[src/rtl/fw_config_broadcaster.sv]
// Firmware config bus transmitter: queues host write commands and broadcasts each one as a framed byte sequence.
// Optional checksum byte per frame when FW_CONFIG_CHECKSUM_EN is defined.
module fw_config_broadcaster #(
   parameter int         MAX_CHAINS     = 4,
   parameter int         CMD_FIFO_DEPTH = 4,
   parameter logic [7:0] IDLE_ID        = 8'hFF
) (
   input  logic                          clk,
   input  logic                          rst_n,
   input  logic                          tracing,
   input  logic                          cmd_valid,
   output logic                          cmd_ready,
   input  logic [7:0]                    cmd_target,
   input  logic [1:0]                    cmd_field,
   input  logic [$clog2(MAX_CHAINS)-1:0] cmd_chain,
   input  logic [7:0]                    cmd_value,
   output logic [7:0]                    configId,
   output logic [7:0]                    configData,
   output logic                          busy,
   output logic                          cmd_error,
   output logic [15:0]                   frames_sent
);

   localparam int CW = $clog2(MAX_CHAINS);
   localparam int PW = $clog2(CMD_FIFO_DEPTH);
   localparam int EW = 18 + CW;

   typedef enum logic [2:0] {S_IDLE, S_HDR, S_CHAIN, S_VALUE, S_CSUM, S_GAP} state_t;

   logic [EW-1:0] fifo_mem [CMD_FIFO_DEPTH];
   logic [PW-1:0] wr_ptr_q, wr_ptr_d, rd_ptr_q, rd_ptr_d;
   logic [PW:0]   count_q, count_d;
   logic [EW-1:0] cur_q, cur_d;
   state_t        state_q, state_d;
   logic [7:0]    id_q, id_d, data_q, data_d;
   logic          err_q, err_d;
   logic [15:0]   frames_q, frames_d;
   logic          fifo_empty, fifo_full, accept, cmd_bad, push, pop;
   logic [7:0]    hdr_byte, chain_byte, value_byte, target_byte;

   assign fifo_empty = (count_q == '0);
   assign fifo_full  = (count_q == (PW+1)'(CMD_FIFO_DEPTH));
   assign cmd_ready  = !fifo_full;
   assign accept     = cmd_valid && cmd_ready;
   assign cmd_bad    = (cmd_target == IDLE_ID) || (cmd_field == 2'd3);
   assign push       = accept && !cmd_bad;

   assign configId    = id_q;
   assign configData  = data_q;
   assign cmd_error   = err_q;
   assign frames_sent = frames_q;
   assign busy        = !fifo_empty || (state_q != S_IDLE);

   // Command storage carries no reset; validity is tracked by the pointers and count.
   always_ff @(posedge clk) begin
      if (push) fifo_mem[wr_ptr_q] <= {cmd_target, cmd_field, cmd_chain, cmd_value};
   end

   always_ff @(posedge clk or negedge rst_n) begin
      if (!rst_n) begin
         state_q  <= S_IDLE;
         wr_ptr_q <= '0;
         rd_ptr_q <= '0;
         count_q  <= '0;
         cur_q    <= '0;
         id_q     <= IDLE_ID;
         data_q   <= '0;
         err_q    <= 1'b0;
         frames_q <= '0;
      end else begin
         state_q  <= state_d;
         wr_ptr_q <= wr_ptr_d;
         rd_ptr_q <= rd_ptr_d;
         count_q  <= count_d;
         cur_q    <= cur_d;
         id_q     <= id_d;
         data_q   <= data_d;
         err_q    <= err_d;
         frames_q <= frames_d;
      end
   end

   // tracing only gates frame starts, so it is looked at solely in IDLE and GAP.
   always_comb begin
      state_d  = state_q;
      pop      = 1'b0;
      frames_d = frames_q;
      case (state_q)
         S_IDLE, S_GAP: begin
            if (!fifo_empty && !tracing) begin
               pop     = 1'b1;
               state_d = S_HDR;
            end else begin
               state_d = S_IDLE;
            end
         end
         S_HDR:   state_d = S_CHAIN;
         S_CHAIN: state_d = S_VALUE;
`ifdef FW_CONFIG_CHECKSUM_EN
         S_VALUE: state_d = S_CSUM;
         S_CSUM: begin
            state_d  = S_GAP;
            frames_d = frames_q + 16'd1;
         end
`else
         S_VALUE: begin
            state_d  = S_GAP;
            frames_d = frames_q + 16'd1;
         end
`endif
         default: state_d = S_IDLE;
      endcase

      cur_d    = pop  ? fifo_mem[rd_ptr_q] : cur_q;
      rd_ptr_d = pop  ? rd_ptr_q + 1'b1 : rd_ptr_q;
      wr_ptr_d = push ? wr_ptr_q + 1'b1 : wr_ptr_q;
      err_d    = accept && cmd_bad;
      case ({push, pop})
         2'b10:   count_d = count_q + 1'b1;
         2'b01:   count_d = count_q - 1'b1;
         default: count_d = count_q;
      endcase
   end

   // Outputs are registered from the next state so the bus byte lines up with the state it belongs to.
   always_comb begin
      target_byte = cur_d[EW-1 -: 8];
      hdr_byte    = {6'b0, cur_d[EW-9 -: 2]};
      chain_byte  = 8'(cur_d[CW+7:8]);
      value_byte  = cur_d[7:0];
      id_d        = IDLE_ID;
      data_d      = '0;
      case (state_d)
         S_HDR:   begin id_d = target_byte; data_d = hdr_byte;   end
         S_CHAIN: begin id_d = target_byte; data_d = chain_byte; end
         S_VALUE: begin id_d = target_byte; data_d = value_byte; end
         S_CSUM:  begin id_d = target_byte; data_d = hdr_byte ^ chain_byte ^ value_byte; end
         default: begin id_d = IDLE_ID;     data_d = '0;         end
      endcase
   end

endmodule

[config.mk]
export PLATFORM = ihp-sg13g2
export DESIGN_NAME = fw_config_broadcaster
export DESIGN_NICKNAME = d
export VERILOG_FILES = /design/src/rtl/fw_config_broadcaster.sv
export SDC_FILE = /design/constraint.sdc
export NUM_CORES = 1
export LEC_CHECK = 0
export ABC_CLOCK_PERIOD_IN_PS = 2850
export BUFFER_PORTS_ARGS = -buffer_cell sg13g2_buf_2
export CORE_MARGIN = 20
export CORE_UTILIZATION = 45
export DETAILED_ROUTE_END_ITERATION = 10
export GPL_ROUTABILITY_DRIVEN = 0
export PLACE_DENSITY = 0.64
export SLEW_MARGIN = 25
export SYNTH_ARGS = -nofsm -noshare
export SYNTH_HDL_FRONTEND = slang
export SYNTH_SLANG_ARGS = --single-unit
[constraint.sdc]
create_clock -name clk -period 2.85 [get_ports clk]
set_input_delay 0.7125 -clock clk [delete_from_list [all_inputs] [get_ports clk]]
set_output_delay 0.7125 -clock clk [all_outputs]
set_load 0.03 [all_outputs]
# [After elaboration in Yosys (flattened, before gate mapping)]
# Memories as Yosys holds them, arrays and structs flattened.
# Index checks and enable logic that the tools add are counted.
[word_totals] regBits=63 ram_bits=80 input_bits=24 out_inout_bits=35 word_cells=56 n_memories=1
[op_classes] n_addsub=5 n_eq_ne=13 mux=10 bitwise_logic=2 reduce_logical=16
[mem_list] name="fifo_mem" depth=4 word_bits=20 rd=1 rd_clocked_by_memory_dff=0 wr=1 line_no="30" text="logic [EW-1:0] fifo_mem [CMD_FIFO_DEPTH];"
[ops] op="case mux 8 bit (4 select lines)" n=1
[ops] op="two-way mux 20 bit" n=1
[ops] op="adder 16 x 1 -> 16 bit, second input constant" n=1
[ops] op="== test 3 x 2 -> 1 bit, second input constant" n=4
[ops] op="case mux 3 bit (4 select lines)" n=1
[ops] op="== test 3 bit, second input constant" n=3
[ops] op="== test 8 bit, second input constant" n=1
[ops] op="two-way mux 8 bit" n=1
[ops] op="XOR 2 x 8 -> 8 bit" n=1
[ops] op="== test 3 x 1 -> 1 bit, second input constant" n=2
[ops] op="logical NOT 3 bit" n=2
[ops] op="case mux 3 bit (2 select lines)" n=1
[ops] op="two-way mux 1 bit" n=5
[ops] op="adder 2 x 1 -> 2 bit, second input constant" n=2
[ops] op="== test 2 bit, second input constant" n=2
[ops] op="logical AND 1 bit" n=4
[ops] op="logical NOT 1 bit" n=4
[ops] op="OR reduction 4 bit" n=1
[ops] op="adder 3 x 1 -> 3 bit, second input constant" n=1
[ops] op="nonzero test 3 bit" n=1
[ops] op="subtractor 3 x 1 -> 3 bit, second input constant" n=1
[ops] op="== test 2 x 1 -> 1 bit, second input constant" n=1
[ops] op="logical OR 1 bit" n=2
[ops] op="nonzero test 2 bit" n=1
[ops] op="2 further kinds" n=2

# [Depth between registers and ports, before layout]
# Gate-level depths: netlist (run 1).
[depth] word_depth=9 mapped_depth=7 mapped_depth_nobuf=5

# [Worst setup path after synthesis (run 1)]
# Ideal clock, no wire load.
[synth_timing] path_type="in2reg" startpoint="input port cmd_target[3]" endpoint="memory fifo_mem[1][0] (netlist bit)" setup_ns=0.122 t_arrival_ns=1.483 required_time_ns=2.728 path_slack_ns=1.245 path_stages=7 n_path_buf=2 cell_sequence="nand4_1 > o21ai_1 > or2_1 > buf_8 > nor3_2 > buf_8 > mux2_1"
[synth_between] elab_chain_len=6
[synth_rtl] element="from (decl)" line_no="13" text="input logic [7:0] cmd_target,"
[synth_rtl] element="== test 8 bit" line_no="45" text="assign cmd_bad = (cmd_target == IDLE_ID) || (cmd_field == 2'd3);"
[synth_rtl] element="logical OR 1 bit" line_no="45"
[synth_rtl] element="logical NOT 1 bit" line_no="46" text="assign push = accept && !cmd_bad;"
[synth_rtl] element="logical AND 1 bit" line_no="46"
[synth_rtl] element="two-way mux 1 bit" line_no="56" text="if (push) fifo_mem[wr_ptr_q] <= {cmd_target, cmd_field, cmd_chain, cmd_value};"
[synth_rtl] element="two-way mux 1 bit (implied by the code)" line_no="56"
[synth_rtl] element="to (decl)" line_no="30"
# No other way between the ends.

# [Final worst setup path (run 1)]
[layout_timing] startpoint="input port cmd_target[3]" endpoint="memory fifo_mem[1][5] (netlist bit)"
# Same word-level chain as after synthesis.

==> results of run 1 <==
## routing by layer
metal / track usage / part of all wire / vias up
Metal5: 0 / 0 / -
Metal4: 0 / 0.0053 / 0
Metal3: 0.1050 / 0.48 / 16
Metal2: 0.1485 / 0.52 / 1633
Metal1: - / - / 1898
## stage by stage
step	hold slack (ns)	setup slack, ns	utilization	instances
finish	0.2847	1.000	0.5752	613
global route	0.2962	0.9016	0.5752	613
global placement	0.2709	0.6057	0.5086	551
CTS	0.2878	0.9903	0.5752	613
floorplan	0.2893	1.245	-	484
detailed placement	0.2784	0.5936	0.5086	551
## critical path, stage by stage
cell,delay [ns]
buf_2,0.08
nand4_1,0.07
o21ai_1,0.13
or2_1,0.23
nor3_2,0.33
buf_1,0.32
mux2_1,0.23
## cells in the final DEF, fill, tap and decap left out
master / n
dfrbpq_1: 141
mux2_1: 97
tiehi: 80
buf_2: 62
buf_8: 33
inv_1: 27
buf_1: 26
mux4_1: 20
xnor2_1: 18
buf_16: 16
nand2_1: 14
o21ai_1: 12
and2_1: 10
nand2b_1: 10
nor2_1: 6
nand3_1: 5
nand4_1: 5
nor3_2: 5
xor2_1: 4
or2_1: 3
nor3_1: 2
or4_1: 2
nor2b_1: 2
or2_2: 2
a22oi_1: 2
mux2_2: 2
a21oi_1: 2
nand3b_1: 1
nor4_2: 1
inv_2: 1
or3_1: 1
nor4_1: 1
## path summary, 6_finish.rpt
path,startpoint,endpoint,slack [ns],cells past startpoint
setup reg to reg,count_q[0]$_DFFE_PN0P_,fifo_mem[1][5]$_DFFE_PP_,1.15,6
setup / recovery,cmd_target[3],fifo_mem[1][5]$_DFFE_PP_,1.00,7
hold / removal,frames_sent[15]$_DFFE_PN0P_,frames_sent[15]$_DFFE_PN0P_,0.28,1
hold reg to reg,frames_sent[15]$_DFFE_PN0P_,frames_sent[15]$_DFFE_PN0P_,0.28,1
max in group asynchronous,rst_n,configData[6]$_DFF_PN0_,1.59,4
min in group asynchronous,rst_n,configId[5]$_DFF_PN1_,0.58,1
## sequential cells by signal (all words and copies together), names as in the netlist
| signal | cells |
|---|---|
| rd_ptr_q | 2 |
| cmd_error | 1 |
| frames_sent | 16 |
| configData | 8 |
| fifo_mem | 80 |
| configId | 8 |
| cur_q | 18 |
| count_q | 3 |
| wr_ptr_q | 2 |
| state_q | 3 |
## power by group through the flow
| stage | Combinational, W | Sequential, W | Clock, W |
|---|---|---|---|
| 6_report | 0.00179 | 0.00426 | 0.00237 |
| 5_1_grt | 0.00194 | 0.00433 | 0.00250 |
| 4_1_cts | 0.00182 | 0.00427 | 0.00240 |
| 3_5_place_dp | 0.00180 | 0.00428 | 0 |
| 3_3_place_gp | 0.00178 | 0.00426 | 0 |
| 2_1_floorplan | 0.00146 | 0.00420 | 0 |
## cell families after synthesis
logic type                Yosys count
DFF                               141
muxes                             119
buffers and inverters              36
xor gates and xnor gates           22
AOI/OAI and AO/OA                  16
other                               1
and+or+nand+nor                    70
## cell type report
cell class / count / area [um^2] / area share
clock inverters: 13 / 70.76 / 0.005200
flip-flops and latches: 141 / 6907 / 0.5076
inverters: 15 / 83.46 / 0.006133
clock buffers: 49 / 1504 / 0.1105
multi-input cells: 227 / 3710 / 0.2727
repair buffers: 88 / 751.2 / 0.05520
tie cells: 80 / 580.6 / 0.04267
==> impl_metrics.sql, run 1 <==
INSERT INTO impl_metrics (metric_group, metric, value, unit) VALUES
('run_status', 'run_status', 'complete, but fails checks', ''),
('run_status', 'violations_in_the_final_reports', 'max-fanout violations', ''),
('setup_path', 'cp_arrival', '2.09', 'ns'),
('setup_path', 'timing.critical_path.to_type', 'register', ''),
('global_routing', 'grt_first_pass_wirelength', '27170', 'um'),
('placement', 'port_buffers', '58', ''),
('pwr', 'power_leakage', '736.8', 'nW'),
('routing', 'routed_wirelength', '17290', 'um'),
('placement', 'dp.final_hpwl', '12420', 'um'),
('die', 'floorplan.core_area', '23660', 'um^2'),
('pwr', 'power-per-cell-area', '618.3', 'nW/um^2'),
('flow_run', 'maxCapViolCount', '0', ''),
('pwr', 'switching_share', '0.2104', ''),
('pwr', 'total_power', '0.008414', 'W'),
('pwr', 'power.share.combinational', '0.213', ''),
('die', 'floorplan.initialDensity', '0.4671', ''),
('logic_synthesis', 'synth_compound_area_frac', '0.01346', ''),
('routing', 'route.detailed.drc', '0', ''),
('global_routing', 'gr-usage-all-layers', '0.06221', ''),
('timing', 'fanout_violations', '1', ''),
('timing', 'max_slew_margin', '0.8411', ''),
('global_routing', 'maximum_number_of_pins_on_one_net_before_global_route_repair', '17', ''),
('logic_synthesis', 'yosysSeqAreaShare', '0.6250', ''),
('clock_tree', 'cts_sinks', '141', ''),
('placement', 'post_place_instance_area', '12030', 'um^2'),
('die', 'die_area', '38690', 'um^2'),
('routing', 'drt-vias-per-instance', '5.786', ''),
('clock_tree', 'tritoncts', 'done', ''),
('routing', 'route.layer.metal2.wl', '8958', 'um'),
('timing', 'finalHoldViolations', '0', ''),
('layout', 'layout.cell_area.non_filler', '13610', 'um^2'),
('setup_path', 'setup.worst_path.class', 'input pin to register', ''),
('timing', 'max_freq', '0.5406', 'GHz'),
('setup_path', 'setup.worst_path.start_class', 'input pin', ''),
('worst_hold_path', 'min-delay-path-class', 'register to register', ''),
('setup_path', 'worst-path-max-fanout', '8', ''),
('logic_synthesis', 'yosysMostFrequentCell', 'dfrbpq_1', ''),
('layout', 'n_antenna_cell', '0', ''),
('setup_path', 'timing.critical_path.required', '3.09', 'ns'),
('routing', 'via_count', '3547', ''),
('clock_tree', 'htree_num_levels', '5', ''),
('pwr', 'power_switching', '0.001770', 'W'),
('timing', 'setup_tns', '0', 'ns'),
('routing', 'metal3_length', '8242', 'um'),
('layout', 'finalNetCount', '626', ''),
('clock_tree', 'post-cts-setup-buffers', '0', ''),
('clock_tree', 'cts-root-buf', 'buf_8', ''),
('logic_synthesis', 'synth.lib_cells_used.distinct', '31', ''),
('clock_tree', 'cts_inserted_buffers', '49', ''),
('layout', 'drive_above_1_share', '0.1990', ''),
('logic_synthesis', 'synth_mux_area_frac', '0.2318', ''),
('die', 'tapCellCount', '0', ''),
('routing', 'detailed_routing_iteration_count_for_the_pre_antenna_repair_pass', '4', ''),
('logic_synthesis', 'synth_area_per_cell', '27.29', 'um^2'),
('global_routing', 'grt_antenna_before_repair', '0', ''),
('logic_synthesis', 'synth_area', '11050', 'um^2'),
('pwr', 'int_power', '0.006643', 'W'),
('global_routing', 'vias_in_the_first_global_route', '3951', ''),
('routing', 'post_drt_wl_per_cell', '28.21', 'um'),
('timing', 'finalMaxSlewViolations', '0', ''),
('logic_synthesis', 'warnings_from_yosys', '1', ''),
('routing', 'initial_drt_markers', '118', ''),
('clock_tree', 'clock_latency', '0.37', 'ns'),
('logic_synthesis', 'synth_top_area_share', '0.6250', ''),
('die', 'design.portCount', '59', ''),
('global_routing', 'grt_residual_overflow', '0', ''),
('logic_synthesis', 'synth_comb_area_leader', 'multiplexers', ''),
('die', 'floorplan.rows', '40', ''),
('pwr', 'max-vdd-ir-drop', '31230', 'uV'),
('logic_synthesis', 'synth_ff_type', 'dfrbpq_1', ''),
('layout', 'layout.filler_cells', '1164', '');
(Power assumes the default switching activity.)
==> inputs of run 2 (changes only) <==
--- a/config.mk
+++ b/config.mk
@@ -5,13 +5,13 @@
 export SDC_FILE = /design/constraint.sdc
 export NUM_CORES = 1
 export LEC_CHECK = 0
-export ABC_CLOCK_PERIOD_IN_PS = 2850
+export ABC_CLOCK_PERIOD_IN_PS = 1580
 export BUFFER_PORTS_ARGS = -buffer_cell sg13g2_buf_2
 export CORE_MARGIN = 20
 export CORE_UTILIZATION = 45
 export DETAILED_ROUTE_END_ITERATION = 10
 export GPL_ROUTABILITY_DRIVEN = 0
-export PLACE_DENSITY = 0.64
+export PLACE_DENSITY = 0.66
 export SLEW_MARGIN = 25
 export SYNTH_ARGS = -nofsm -noshare
 export SYNTH_HDL_FRONTEND = slang
==> constraint.sdc (replaced) <==
create_clock -name clk -period 1.58 [get_ports clk]
set_input_delay 0.395 -clock clk [delete_from_list [all_inputs] [get_ports clk]]
set_output_delay 0.395 -clock clk [all_outputs]
set_load 0.03 [all_outputs]
==> run 2 against run 1 <==
Net effect:
- the run still ends with max-fanout violations unresolved
- cell count rose by 3.8%
- non-clock buffer count rose by 23
- combinational power rose by 86%
- critical path type is now register to output port
- highest routed layer unchanged
==> impl_metrics.sql, run 2 (synthesis gave the netlist of run 1 again) <==
INSERT INTO impl_metrics (metric_group, metric, value, unit) VALUES
('setup_path', 'setup.worst_path.class', 'register to output port', ''),
('clock_tree', 'clock_latency', '0.37', 'ns'),
('timing', 'finalMaxSlewViolations', '0', ''),
('clock_tree', 'cts.path.max_buffers', '3', ''),
('placement', 'port_buffers', '58', ''),
('die', 'die_area', '38690', 'um^2'),
('global_routing', 'grt_residual_overflow', '0', ''),
('timing', 'report.final.setup_viol', '0', ''),
('routing', 'via_count', '3631', ''),
('global_routing', 'vias_in_the_first_global_route', '4150', ''),
('layout', 'layout.cell_area.non_filler', '13830', 'um^2'),
('routing', 'metal3_length', '8484', 'um'),
('pwr', 'power-per-cell-area', '1105', 'nW/um^2'),
('clock_tree', 'post-cts-setup-buffers', '0', ''),
('die', 'floorplan.core_area', '23660', 'um^2'),
('routing', 'routed_wirelength', '17960', 'um'),
('layout', 'registers.top_by_ff_count', 'fifo_mem', ''),
('global_routing', 'grt_first_pass_wirelength', '28440', 'um'),
('placement', 'dp.final_hpwl', '13150', 'um'),
('worst_hold_path', 'min-delay-path-class', 'input pin to register', ''),
('die', 'fp.dieH', '196.7', 'um'),
('routing', 'drt-vias-per-instance', '5.709', ''),
('global_routing', 'maximum_number_of_pins_on_one_net_before_global_route_repair', '17', ''),
('setup_path', 'timing.critical_path.required', '1.18', 'ns'),
('setup_path', 'r2r_setup_slack', '0.23', 'ns'),
('die', 'design.portCount', '59', ''),
('run_status', 'run_status', 'complete, but fails checks', ''),
('timing', 'holdWs', '0.2430', 'ns'),
('routing', 'initial_drt_markers', '143', ''),
('clock_tree', 'htree_num_levels', '5', ''),
('global_routing', 'gr-usage-all-layers', '0.06459', ''),
('timing', 'max_slew_margin', '0.8447', ''),
('die', 'floorplan.rows', '40', ''),
('layout', 'largest_register_ffs', '80', ''),
('setup_path', 'rr_worst_depth', '6', ''),
('routing', 'ant_nets', '0', ''),
('timing', 'worst-slew-pin-transition', '0.3894', 'ns'),
('clock_tree', 'cts-root-buf', 'buf_8', ''),
('timing', 'finalCriticalPeriod', '1.393', 'ns'),
('timing', 'worst_clock_skew', '0.005713', 'ns'),
('layout', 'final_common_cell', 'dfrbpq_1', ''),
('timing', 'finalCritPeriodShare', '0.8817', ''),
('flow_run', 'maxCapViolCount', '0', ''),
('setup_path', 'crit_end', 'busy', ''),
('global_routing', 'grt_antenna_before_repair', '0', ''),
('pwr', 'power_leakage', '723.3', 'nW'),
('setup_path', 'worst-path-max-fanout', '6', ''),
('layout', 'drive_above_1_share', '0.2107', ''),
('timing', 'rsz0062_at_grt', 'no', ''),
('layout', 'finalNetCount', '649', ''),
('die', 'tapCellCount', '0', ''),
('placement', 'post_place_instance_area', '12250', 'um^2'),
('setup_path', 'cp_arrival', '1.00', 'ns'),
('timing', 'fanout_violations', '1', ''),
('layout', 'final_core_util', '0.5847', ''),
('timing', 'setup_tns', '0', 'ns'),
('setup_path', 'r2r_start', 'count_q[0]$_DFFE_PN0P_', ''),
('clock_tree', 'cts_sinks', '141', ''),
('layout', 'layout.filler_cells', '1169', ''),
('routing', 'route.layer.metal2.wl', '9375', 'um'),
('setup_path', 'worst_setup_path_startpoint', 'count_q[0]$_DFFE_PN0P_', ''),
('pwr', 'max-vdd-ir-drop', '8155', 'uV'),
('setup_path', 'timing.critical_path.to_type', 'output port', ''),
('routing', 'wl_metal4', '104', 'um'),
('timing', 'finalHoldViolations', '0', ''),
('timing', 'max_freq', '0.7179', 'GHz'),
('layout', 'syn_to_final_growth', '25.17', '%'),
('die', 'fp.dieW', '196.7', 'um'),
('clock_tree', 'cts.clk_slew.worst_paths', '0.02', 'ns'),
('layout', 'n_antenna_cell', '0', ''),
('routing', 'route.detailed.drc', '0', ''),
('layout', 'commonest_non_fill_non_tap_cells_in_the_layout', '141 x dfrbpq_1, 97 x mux2_1, 80 x tiehi, 69 x buf_2, 38 x buf_1', ''),
('setup_path', 'setup.worst_path.start_class', 'register', ''),
('setup_path', 'r2r-end', 'fifo_mem[3][14]$_DFFE_PP_', ''),
('clock_tree', 'tritoncts', 'done', ''),
('run_status', 'violations_in_the_final_reports', 'max-fanout violations', ''),
('routing', 'post_drt_wl_per_cell', '28.25', 'um'),
('routing', 'detailed_routing_iteration_count_for_the_pre_antenna_repair_pass', '4', ''),
('die', 'floorplan.initialDensity', '0.4671', ''),
('clock_tree', 'cts_inserted_buffers', '49', '');
[run 2: cell types whose count changed in the layout (fill, tap and decap cells not counted)]
cell,before,now
buf_1,26,38
buf_2,62,69
buf_4,0,3
buf_8,33,34
nor3_1,2,1
nor3_2,5,6
[run 2: layer usage]
layer   track usage  vias to the layer above  share of wire
Metal5            0                        -              0
Metal4            0                        0         0.0058
Metal3       0.1081                       27           0.47
Metal2       0.1553                     1665           0.52
Metal1            -                     1939              -
[run 2: worst min-delay path by stage]
stage / startpoint / end / depth (start not counted)
3_5_place_dp: frames_sent[15]$_DFFE_PN0P_ / frames_sent[15]$_DFFE_PN0P_ / 1
5_1_grt: cmd_value[1] / fifo_mem[0][1]$_DFFE_PP_ / 2
4_1_cts: cmd_value[2] / fifo_mem[0][2]$_DFFE_PP_ / 2
3_3_place_gp: frames_sent[15]$_DFFE_PN0P_ / frames_sent[15]$_DFFE_PN0P_ / 1
6_report: cmd_value[1] / fifo_mem[0][1]$_DFFE_PP_ / 2
2_1_floorplan: count_q[1]$_DFFE_PN0P_ / count_q[1]$_DFFE_PN0P_ / 1
[run 2: repair_timing]
item	in CTS	in global routing
endpoints found under the hold margin	0	0
hold buffers	0	0
setup endpoints to repair	0	1
resized for setup	0	1
[run 2: final cells by class]
class,instances,area [um^2],share of cell area
clock buffers,49,1504,0.1087
clock inverters,13,70.76,0.005115
inverters,15,83.46,0.006034
multi-input cells,227,3718,0.2688
flip-flops and latches,141,6907,0.4993
tie cells,80,580.6,0.04197
repair buffers,111,968.9,0.07004
[run 2: report_power, final]
group	switching, W	internal, W
Combinational	0.00139	0.00194
Sequential	0.000590	0.00707
Clock	0.00127	0.00302
[run 2: per-stage QoR]
step	power (W)	worst slack, ns	cells
2_1_floorplan	0.01021	0.2927	484
5_1_grt	0.01594	0.09587	636
6_report	0.01529	0.1870	636
4_1_cts	0.01541	0.05409	636
3_5_place_dp	0.01107	0.03212	574
3_3_place_gp	0.01095	0.08274	574
[run 2: critical path, cell delays in order (launching register included)]
cell and delay [ns]:
dfrbpq_1 0.21, nor3_2 0.16, nand3_1 0.13, buf_2 0.14
==> inputs of run 3 (changes only) <==
==> constraint.sdc (replaced) <==
create_clock -name clk -period 1.58 [get_ports clk]
set_input_delay 0.158 -clock clk [delete_from_list [all_inputs] [get_ports clk]]
set_output_delay 0.158 -clock clk [all_outputs]
set_load 0.03 [all_outputs]
==> run 3 against run 2 <==
Net effect:
- the run still ends with max-fanout violations unresolved
- highest routed layer unchanged
- register-to-register slack worse by 0.11 ns
- critical endpoint is now fifo_mem[2][9]$_DFFE_PP_
- count of clock-buffer cells in the layout stayed put
- critical path type is now input pin to register
- hold slack worse by 0.23 ns
- maximum frequency is 5.2% lower
- die area stayed put
==> impl_metrics.sql, run 3 (synthesis gave the netlist of run 1 again) <==
INSERT INTO impl_metrics (metric_group, metric, value, unit) VALUES
('pwr', 'max-vdd-ir-drop', '10950', 'uV'),
('die', 'tapCellCount', '0', ''),
('timing', 'setup_tns', '0', 'ns'),
('global_routing', 'grt_residual_overflow', '0', ''),
('layout', 'ff_latch_area', '6907', 'um^2'),
('run_status', 'violations_in_the_final_reports', 'max-fanout violations', ''),
('timing', 'finalHoldViolations', '0', ''),
('global_routing', 'vias_in_the_first_global_route', '4087', ''),
('layout', 'commonest_non_fill_non_tap_cells_in_the_layout', '141 x dfrbpq_1, 97 x mux2_1, 80 x tiehi, 66 x buf_2, 34 x buf_8', ''),
('die', 'floorplan.core_area', '23660', 'um^2'),
('worst_hold_path', 'worst_hold_end', 'fifo_mem[1][0]$_DFFE_PP_', ''),
('clock_tree', 'cts.path.max_buffers', '3', ''),
('timing', 'finalCriticalPeriod', '1.469', 'ns'),
('layout', 'multi_input_comb_area', '3710', 'um^2'),
('layout', 'registers.top_by_ff_count', 'fifo_mem', ''),
('routing', 'detailed_routing_iteration_count_for_the_pre_antenna_repair_pass', '5', ''),
('layout', 'drive_above_1_share', '0.2000', ''),
('setup_path', 'worst_setup_path_startpoint', 'cmd_target[3]', ''),
('clock_tree', 'cts_sinks', '141', ''),
('timing', 'finalCritPeriodShare', '0.9296', ''),
('setup_path', 'critical_path.slowest_cell', 'dlygate4sd3_1', ''),
('global_routing', 'grt_most_used_layer', 'Metal2', ''),
('die', 'die_area', '38690', 'um^2'),
('die', 'floorplan.initialDensity', '0.4671', ''),
('routing', 'ant_nets', '0', ''),
('clock_tree', 'ctsResizeCount', '0', ''),
('routing', 'post_drt_wl_per_cell', '27.18', 'um'),
('clock_tree', 'cts.clk_slew.worst_paths', '0.03', 'ns'),
('run_status', 'run_status', 'complete, but fails checks', ''),
('global_routing', 'gr-usage-all-layers', '0.06204', ''),
('setup_path', 'r2r_start', 'count_q[0]$_DFFE_PN0P_', ''),
('setup_path', 'r2r_setup_slack', '0.12', 'ns'),
('pwr', 'power_leakage', '719.2', 'nW'),
('pwr', 'power-per-cell-area', '1093', 'nW/um^2'),
('global_routing', 'use_metal2', '0.1474', ''),
('routing', 'initial_drt_markers', '123', ''),
('layout', 'syn_to_final_growth', '26.02', '%'),
('setup_path', 'rr_worst_depth', '6', ''),
('setup_path', 'cp_arrival', '1.72', 'ns'),
('layout', 'layout.filler_cells', '1161', ''),
('routing', 'drt-vias-per-instance', '5.641', ''),
('worst_hold_path', 'min-delay-path-class', 'input pin to register', ''),
('layout', 'final_common_cell', 'dfrbpq_1', ''),
('setup_path', 'timing.critical_path.required', '1.83', 'ns'),
('setup_path', 'r2r-end', 'fifo_mem[2][9]$_DFFE_PP_', ''),
('clock_tree', 'htree_num_levels', '5', ''),
('setup_path', 'timing.critical_path.to_type', 'register', ''),
('timing', 'finalMaxSlewViolations', '0', ''),
('timing', 'worst_clock_skew', '0.005987', 'ns'),
('routing', 'routed_wirelength', '17260', 'um'),
('timing', 'fanout_violations', '1', ''),
('placement', 'port_buffers', '58', ''),
('setup_path', 'path_cells', 'dlygate4sd3_1, buf_2, nand4_1, o21ai_1, or2_1, nor3_2, buf_1, mux2_1', ''),
('clock_tree', 'cts-root-buf', 'buf_8', ''),
('layout', 'largest_register_ffs', '80', ''),
('clock_tree', 'tritoncts', 'done', ''),
('die', 'design.portCount', '59', ''),
('timing', 'report.final.setup_viol', '0', ''),
('clock_tree', 'clock_latency', '0.37', 'ns'),
('clock_tree', 'hold_fix_buffer_count_after_cts', '11', ''),
('clock_tree', 'cts_inserted_buffers', '49', ''),
('clock_tree', 'post-cts-setup-buffers', '0', ''),
('global_routing', 'grtUsagemetal3', '0.1052', ''),
('setup_path', 'setup.worst_path.start_class', 'input pin', ''),
('worst_hold_path', 'timing.hold.worst_path_depth', '2', ''),
('layout', 'finalNetCount', '648', ''),
('setup_path', 'cpPeakStageDelay', '0.36', 'ns'),
('timing', 'worst-slew-pin-transition', '0.2972', 'ns'),
('flow_run', 'maxCapViolCount', '0', ''),
('die', 'fp.dieH', '196.7', 'um'),
('global_routing', 'grt_first_pass_wirelength', '27420', 'um'),
('global_routing', 'grt_antenna_before_repair', '0', ''),
('routing', 'route.detailed.drc', '0', ''),
('setup_path', 'setup.worst_path.class', 'input pin to register', ''),
('global_routing', 'grtUsagemetal4', '0', ''),
('die', 'fp.dieW', '196.7', 'um'),
('die', 'floorplan.rows', '40', ''),
('timing', 'max_freq', '0.6809', 'GHz'),
('layout', 'n_antenna_cell', '0', ''),
('layout', 'final_core_util', '0.5887', ''),
('global_routing', 'maximum_number_of_pins_on_one_net_before_global_route_repair', '17', ''),
('setup_path', 'worst-path-max-fanout', '7', ''),
('timing', 'rsz0062_at_grt', 'no', ''),
('timing', 'max_slew_margin', '0.8815', ''),
('routing', 'via_count', '3582', ''),
('worst_hold_path', 'min_from', 'cmd_value[0]', ''),
('placement', 'dp.final_hpwl', '12430', 'um');
[run 3: layout make-up]
cell class / count / share of cell area
inverters: 15 / 0.005993
flip-flops and latches: 141 / 0.4960
repair buffers: 110 / 0.07686
clock inverters: 13 / 0.005081
clock buffers: 49 / 0.1080
multi-input cells: 227 / 0.2664
tie cells: 80 / 0.04169
[run 3: how the worst max path moves through the flow]
| stage | to | slack (ns) | cells past startpoint |
|---|---|---|---|
| after floorplan | fifo_mem[1][0]$_DFFE_PP_ | 0.43 | 7 |
| after global placement | fifo_mem[2][11]$_DFFE_PP_ | 0.16 | 7 |
| after detailed placement | fifo_mem[2][1]$_DFFE_PP_ | 0.12 | 7 |
| after CTS | fifo_mem[2][1]$_DFFE_PP_ | 0.11 | 6 |
| after global routing | fifo_mem[2][1]$_DFFE_PP_ | 0.05 | 6 |
| final | fifo_mem[2][9]$_DFFE_PP_ | 0.11 | 8 |
[run 3: metrics by stage]
stage               setup WS (ns)  hold slack, ns  cells  cell area [um^2]  power [W]
floorplan                  0.4305          0.2550    484             11620    0.01021
global placement           0.1616          0.2740    558             12110    0.01090
detailed placement         0.1155          0.2787    558             12110    0.01099
CTS                        0.1132       0.0004941    631             13860    0.01533
global route              0.05295       0.0002408    635             13930    0.01587
finish                     0.1113         0.01390    635             13930    0.01522
[run 3: worst max-delay path, delay by kind of cell]
kind	cells	cell delay (ns)
AO/OA/AOI/OAI	1	0.14
buffers and inverters	3	0.69
multiplexers	1	0.20
AND/OR/NAND/NOR	3	0.53
[run 3: per-layer routing]
layer,vias up,routed length (um)
Metal4,0,68
Metal3,12,8157
Metal2,1634,9033
Metal5,-,0
Metal1,1936,-
[run 3: where the power goes]
part | internal (W) | total [W] | switching [W]
clock network | 0.00302 | 0.00428 | 0.00126
registers | 0.00707 | 0.00766 | 0.000584
logic | 0.00194 | 0.00328 | 0.00134
